File: config.mk
export PLATFORM = asap7
export DESIGN_NAME = ssd_scan_controller
export DESIGN_NICKNAME = d
export VERILOG_FILES = /design/src/rtl/ssd_pkg.sv /design/src/rtl/ssd_prescaler.sv /design/src/rtl/ssd_scan_controller.sv
export SDC_FILE = /design/constraint.sdc
export NUM_CORES = 1
export LEC_CHECK = 0
export ABC_AREA = 1
export CORE_UTILIZATION = 32
export CORNER = TC
export CTS_CLUSTER_DIAMETER = 50
export CTS_CLUSTER_SIZE = 25
export DETAILED_ROUTE_END_ITERATION = 8
export DONT_BUFFER_PORTS = 1
export SETUP_SLACK_MARGIN = 50.0
export SLEW_MARGIN = 20
export SYNTH_ARGS = -nofsm -noshare
export SYNTH_HDL_FRONTEND = slang
export SYNTH_SLANG_ARGS = --single-unit
File: constraint.sdc
# times in ps, capacitances in fF
create_clock -name clk -period 324 [get_ports clk]
set_clock_uncertainty 5 [all_clocks]
set_input_delay 16.2 -clock clk [delete_from_list [all_inputs] [get_ports clk]]
set_output_delay 16.2 -clock clk [all_outputs]
set_load 10 [all_outputs]
File: src/rtl/ssd_pkg.sv
// Shared constants and helpers for the seven-segment display path
// (scan controller, digit decoder top, hex-to-segment converter).
package ssd_pkg;
  localparam int DIGIT_COUNT = 4;
  localparam int SEL_W       = 2;
  localparam int NIBBLE_W    = 4;
  localparam int VALUE_W     = 16;

  typedef logic [SEL_W-1:0]    sel_t;
  typedef logic [NIBBLE_W-1:0] nibble_t;
  typedef logic [VALUE_W-1:0]  value_t;

  function automatic nibble_t digit_of(value_t v, sel_t s);
    return v[s*NIBBLE_W +: NIBBLE_W];
  endfunction
endpackage

File: src/rtl/ssd_prescaler.sv
// Free-running divider: tick is high for one cycle out of every SCAN_DIV.
module ssd_prescaler #(
  parameter int SCAN_DIV = 50000
) (
  input  logic clk,
  input  logic rst,
  output logic tick
);
  localparam int CNT_W = (SCAN_DIV > 1) ? $clog2(SCAN_DIV) : 1;
  localparam logic [CNT_W-1:0] LAST = CNT_W'(SCAN_DIV - 1);

  logic [CNT_W-1:0] cnt_reg;

  always_ff @(posedge clk) begin
    if (rst) begin
      cnt_reg <= '0;
    end else if (tick) begin
      cnt_reg <= '0;
    end else begin
      cnt_reg <= cnt_reg + CNT_W'(1);
    end
  end

  assign tick = (cnt_reg == LAST);
endmodule

File: src/rtl/ssd_scan_controller.sv
// Scans a shadow-buffered 16-bit hex value across four digits, with
// leading-zero blanking and per-digit decimal points.
module ssd_scan_controller
  import ssd_pkg::*;
#(
  parameter int SCAN_DIV = 50000
) (
  input  logic                clk,
  input  logic                rst,
  input  logic [VALUE_W-1:0]  value,
  input  logic                load,
  input  logic [DIGIT_COUNT-1:0] dp_in,
  input  logic                lz_blank,
  output logic [SEL_W-1:0]    sel,
  output logic [NIBBLE_W-1:0] nibble,
  output logic                digit_en,
  output logic                dp,
  output logic                frame_done
);
  logic                   tick;
  logic                   boundary;
  sel_t                   sel_reg;
  value_t                 disp_reg;
  value_t                 pend_reg;
  logic [DIGIT_COUNT-1:0] disp_dp_reg;
  logic [DIGIT_COUNT-1:0] pend_dp_reg;
  logic                   pend_flag_reg;
  logic                   frame_done_reg;
  logic [DIGIT_COUNT-1:0] upper_zero;

  ssd_prescaler #(.SCAN_DIV(SCAN_DIV)) u_prescaler (
    .clk  (clk),
    .rst  (rst),
    .tick (tick)
  );

  assign boundary = tick && (sel_reg == sel_t'(DIGIT_COUNT - 1));

  always_ff @(posedge clk) begin
    if (rst) begin
      sel_reg        <= '0;
      disp_reg       <= '0;
      disp_dp_reg    <= '0;
      pend_reg       <= '0;
      pend_dp_reg    <= '0;
      pend_flag_reg  <= 1'b0;
      frame_done_reg <= 1'b0;
    end else begin
      frame_done_reg <= boundary;
      if (tick) begin
        sel_reg <= sel_reg + sel_t'(1);
      end
      if (boundary) begin
        // A load landing on the boundary bypasses the older pending value.
        if (load) begin
          disp_reg    <= value;
          disp_dp_reg <= dp_in;
        end else if (pend_flag_reg) begin
          disp_reg    <= pend_reg;
          disp_dp_reg <= pend_dp_reg;
        end
        pend_flag_reg <= 1'b0;
      end else if (load) begin
        pend_reg      <= value;
        pend_dp_reg   <= dp_in;
        pend_flag_reg <= 1'b1;
      end
    end
  end

  // upper_zero[i]: display digits i..3 are all zero.
  for (genvar gi = 0; gi < DIGIT_COUNT; gi++) begin : g_upper_zero
    assign upper_zero[gi] = (disp_reg[VALUE_W-1:gi*NIBBLE_W] == '0);
  end

  assign sel        = sel_reg;
  assign nibble     = digit_of(disp_reg, sel_reg);
  assign digit_en   = !(lz_blank && (sel_reg != '0) && upper_zero[sel_reg]);
  assign dp         = disp_dp_reg[sel_reg] && digit_en;
  assign frame_done = frame_done_reg;
endmodule

==> reports/metrics.csv, run 1 <==
metric;value;unit
Die Area;224;um2
Reg power frac;0.494;
H-tree depth;3;
Internal;0.345;mW
Initial DRT Pass Iterations;4;
Final period util;0.883;
via count;3735;
total grt overflow;0;
via/cell ratio;6.15;
Core Region;164;um2
r2r setup slk;59;ps
Slew @ Worst Pin;153;ps
worst vdd ir;2130;uV
number of global-route vias before repair;3590;
routed length per instance;1.62;um
Commonest cells post-synth;DFFHQNx1, INVx1, AOI21x1, OAI21x1, NOR2x1;
final wirelength;981;um
Logic pwr share;0.127;
Max Slew Vio Count;0;
number of port buffers;0;
Crit Reg-Reg Startpoint;u_prescaler.cnt_reg[10]$_SDFF_PP0_;
HP Start;load;
FP Rows;47;
register bit count reported by yosys;60;
Placed Area;55.5;um2
top cells by area, synth;DFFHQNx1, AOI21x1, OAI21x1;
Final Util;0.395;
Cells after Synth;422;
switching pwr;0.116;mW
top-count cell post-synth;DFFHQNx1;
total CTS buffers;9;
Layout Area Growth over Synthesis;20.3;%
CP Capture Type;output port;
Initial Util;0.329;
Worst R2R Path Depth;8;
sequential fraction of the synthesis area;0.325;
first-pass GRT wire length;1.65;mm
fmax;3490;MHz
height of the die;15.0;um
share of post-route cells with drive strength above 1;0.343;
max_cap viols;0;
Cell variety after synth;33;
Syn. warnings;1;
top cell type's share of synthesized area;0.325;
CTS max path bufs;2;
CTS root buffer;BUFx4;
mapped cell area;53.8;um2
Finished Cell Area;64.7;um2
Post-Syn Nets;446;
asr flop ratio synth;0;
CTS tree;done;
routability cong.;0.530;
pre-CTS WS;43.6;ps
pin count of the biggest net entering global routing;44;
synthesized area per cell;0.128;um2
Final Hold Fails;0;
total negative setup slack;0;ps
Hold Path End;disp_reg[9]$_SDFFE_PP0P_;
Tmin final;286;ps
clock latency on the worst-skew pair;61;ps
Reg clk slew, reported paths;20;ps
final setup fails;0;
Remaining DRCs;0;
hpwl dp;693;um
Leak;59.8;nW
clock sink total;60;
# IOs;33;
Sw Share;0.252;
Pwr per Cell Area;7120;mW/mm2
worst-path fanout max;7;
Tot Pwr;0.461;mW
hold crit path type;in2reg;
Iteration-0 DRC Markers;75;
unrepaired setup endpoints after global routing;yes;
Final WS setup;37.9;ps
Nets;534;
CP arrival;265;ps
predominant post-synthesis flop cell;DFFHQNx1;
Die W;15.0;um
WS Path Type;reg2out;
Worst slew margin;0.521;
startpoint types;flip-flop;
status;complete, no violations;
Hold Path Depth;5;
reg-to-reg endpoint;pend_reg[13]$_SDFFE_PP0P_;
Post-DRT Antenna Nets;0;
Ant. Diodes;0;
WP data required;303;ps
Synth area leader;DFFHQNx1;
Tot GR Track Use;0.0575;
clock group share of total power;0.379;
[area by class of cell]
cell class / instances / area, um2
timing repair buffer: 105 / 9.01
sequential: 60 / 17.5
inverter: 65 / 2.96
tap: 94 / 2.74
fill: 796 / 99.0
clock buffer: 14 / 1.72
multi-input combinational: 269 / 30.8
[timing repair]
action | in CTS | in global routing
endpoints found under the setup margin | 42 | 39
pin swaps | 6 | 4
endpoints found under the hold margin | 57 | 0
setup buffers | 10 | 13
hold buffers | 67 | 0
[stage by stage]
step,hold slack (ps),instances
floorplan,20.3,422
global placement,19.9,503
detailed placement,20.2,503
CTS,4.51,594
global route,3.38,607
finish,6.65,607
[how the worst max path moves through the flow]
stage                                            startpoint  cells after the start                   endpoint  slack (ps)
after detailed placement  u_prescaler.cnt_reg[0]$_SDFF_PP0_                      7   disp_reg[1]$_SDFFE_PP0P_          44
final                                   sel[0]$_SDFFE_PP0P_                      4                         dp          38
after floorplan                         sel[1]$_SDFFE_PP0P_                      5                         dp          72
after CTS                               sel[0]$_SDFFE_PP0P_                      4                         dp          34
after global routing                    sel[0]$_SDFFE_PP0P_                      4                         dp          30
after global placement    u_prescaler.cnt_reg[0]$_SDFF_PP0_                      7  disp_reg[11]$_SDFFE_PP0P_          49
[logic make-up (layout without fill, tap and decap cells)]
family,count (synthesis),after routing,share of synthesized area
AO/OA/AOI/OAI,129,129,0.271
XOR/XNOR,5,5,0.0149
buffers and inverters,93,184,0.106
flip-flops,60,60,0.325
AND/OR/NAND/NOR,135,135,0.283
[power groups by stage]
stage | clock network [mW] | logic [mW] | registers (mW)
2_1_floorplan | 0 | 0.0408 | 0.236
3_3_place_gp | 0 | 0.0347 | 0.236
3_5_place_dp | 0 | 0.0351 | 0.236
4_1_cts | 0.177 | 0.0581 | 0.228
5_1_grt | 0.185 | 0.0618 | 0.228
6_report | 0.175 | 0.0586 | 0.228
[placed cells by master (no fill, tap or decap), drive strengths merged]
cell,count
NAND2,38
OR3,1
OA21,9
INV,65
OAI21,43
AO221,4
AND5,1
NOR2,44
NOR3,3
XOR2,4
AO21,23
AND4,4
XNOR2,1
OR2,1
AND3,10
AOI211,2
AOI22,2
AOI21,45
AND2,8
DFFHQN,60
OA22,1
NAND3,25
BUF,119
[worst max-delay path: stages (launching register included)]
cell      delay (ps)
DFFHQNx2          78
INVx3             16
BUFx6f            26
AO21x1            25
AOI22x1           53
[routing by layer]
layer,GRT usage,wire length (um),share of wire,vias up
M7,0,0,0,-
M4,0.0173,61,0.062,25
M5,0.0220,31,0.032,0
M6,0,0,0,0
M2,0.134,426,0.43,2060
M3,0.108,460,0.47,111
M1,-,-,-,1539
No activity file was read; power rests on OpenSTA's default activity.
==> run 2, diff against run 1 <==
--- a/config.mk
+++ b/config.mk
@@ -6,12 +6,15 @@
 export NUM_CORES = 1
 export LEC_CHECK = 0
 export ABC_AREA = 1
+export CELL_PAD_IN_SITES_DETAIL_PLACEMENT = 2
+export CELL_PAD_IN_SITES_GLOBAL_PLACEMENT = 2
 export CORE_UTILIZATION = 32
 export CORNER = TC
 export CTS_CLUSTER_DIAMETER = 50
 export CTS_CLUSTER_SIZE = 25
 export DETAILED_ROUTE_END_ITERATION = 8
 export DONT_BUFFER_PORTS = 1
+export PLACE_DENSITY = 0.69
 export SETUP_SLACK_MARGIN = 50.0
 export SLEW_MARGIN = 20
 export SYNTH_ARGS = -nofsm -noshare
==> run 2 against run 1 <==
  * Routed wire length up 21%
  * Register-to-register slack worse by 4 ps
  * Critical path type unchanged
  * Critical path depth unchanged
  * Hold slack worse by 5.9 ps
  * Largest cell class unchanged
  * Largest power group unchanged
==> reports/metrics.csv, run 2 (synthesized netlist as in run 1, its figures left out) <==
metric;value;unit
Final Hold Fails;0;
via count;3677;
H-tree depth;3;
most frequent cells in the layout;BUFx2, DFFHQNx1, INVx1;
Leak;57.6;nW
first-pass GRT wire length;1.90;mm
DRT M2 WL;541;um
routability cong.;0.516;
routed length per instance;1.98;um
CTS root buffer;BUFx4;
WS Path Type;reg2out;
M4 wire length;44;um
Core Region;164;um2
Ant. Diodes;0;
hold crit path type;in2reg;
final wirelength;1.19;mm
Max Slew Vio Count;0;
Initial DRT Pass Iterations;3;
CP Capture Type;output port;
Die W;15.0;um
Iteration-0 DRC Markers;59;
Final Util;0.390;
CP max stage cell;DFFHQNx2;
total negative setup slack;0;ps
hpwl dp;761;um
pin count of the biggest net entering global routing;44;
FP Rows;47;
total grt overflow;0;
number of global-route vias before repair;3790;
Initial Util;0.329;
share of post-route cells with drive strength above 1;0.336;
Pwr per Cell Area;7280;mW/mm2
height of the die;15.0;um
via/cell ratio;6.16;
total CTS buffers;9;
Post-DRT Antenna Nets;0;
Tot Pwr;0.465;mW
crit-path max cell delay;74;ps
M3 WL;571;um
CTS max path bufs;2;
most common cell after layout, fill and taps aside;BUFx2;
WP data required;303;ps
max_cap viols;0;
Hold Path Depth;3;
fmax;3600;MHz
Worst slew margin;0.460;
Placed Area;54.9;um2
Layout Area Growth over Synthesis;18.8;%
Reg clk slew, reported paths;22;ps
Placed Instances;499;
clock sink total;60;
CP most frequent cell;OA21x2;
Tot GR Track Use;0.0666;
# IOs;33;
clock latency on the worst-skew pair;63;ps
Die Area;224;um2
worst vdd ir;1670;uV
worst-path fanout max;5;
startpoint types;flip-flop;
CTS tree;done;
CP arrival;257;ps
unrepaired setup endpoints after global routing;yes;
Final Non-Filler Cells;597;
Final period util;0.858;
Final WS setup;46.1;ps
Hold WS;0.776;ps
Worst R2R Path Depth;8;
number of port buffers;0;
Tmin final;278;ps
pre-CTS WS;51.3;ps
Slew @ Worst Pin;173;ps
Finished Cell Area;63.9;um2
Nets;524;
final setup fails;0;
crit-path cells;BUFx6f > OA21x2 > OA21x2 > AO221x2;
status;complete, no violations;
Remaining DRCs;0;
-- run 2: cell types whose count changed in the layout (fill, tap and decap cells not counted) --
cell / previous run / this run
BUFx6f: 10 / 5
BUFx2: 67 / 64
BUFx3: 27 / 24
INVx1: 58 / 56
INVx4: 0 / 2
BUFx12f: 0 / 1
INVx2: 6 / 7
INVx3: 1 / 0
NAND2x1: 31 / 30
NAND2x2: 7 / 8
-- run 2: power breakdown --
group          internal [mW]  total, mW  switching (mW)
Combinational         0.0251     0.0612          0.0360
Sequential             0.224      0.228         0.00408
Clock                 0.0970      0.177          0.0797
Total                  0.346      0.465           0.120
-- run 2: worst max-delay path: cells and delay by family (launching register included) --
| family | cells | cell delay, ps |
|---|---|---|
| AOI/OAI and AO/OA | 3 | 91 |
| buffers and inverters | 1 | 28 |
| DFF | 1 | 74 |
-- run 2: final timing paths --
kind                                           start                                  to  slack (ps)
hold reg to reg   u_prescaler.cnt_reg[14]$_SDFF_PP0_  u_prescaler.cnt_reg[14]$_SDFF_PP0_          51
setup / recovery                 sel[1]$_SDFFE_PP0P_                           nibble[3]          46
hold / removal                                   rst           disp_reg[14]$_SDFFE_PP0P_         0.8
setup reg to reg   u_prescaler.cnt_reg[0]$_SDFF_PP0_         disp_dp_reg[3]$_SDFFE_PP0P_          54
-- run 2: area by class of cell --
class	count	area (um2)
multi-input combinational	269	30.8
timing repair buffer	95	8.06
sequential	60	17.5
clock buffer	14	1.72
fill	989	99.8
tap	94	2.74
inverter	65	3.03
-- run 2: repair_timing --
action | CTS | global route
gates cloned | 0 | 3
pin swaps | 2 | 9
hold buffers | 64 | 0
endpoints found under the setup margin | 7 | 52
endpoints found under the hold margin | 54 | 0
setup buffers | 6 | 11
-- run 2: routing by layer --
metal,up-vias,part of all wire,GRT usage
M6,0,0,0
M4,24,0.037,0.0201
M7,-,0,0
M3,66,0.48,0.128
M2,2069,0.46,0.154
M5,0,0.023,0.0225
M1,1518,-,-
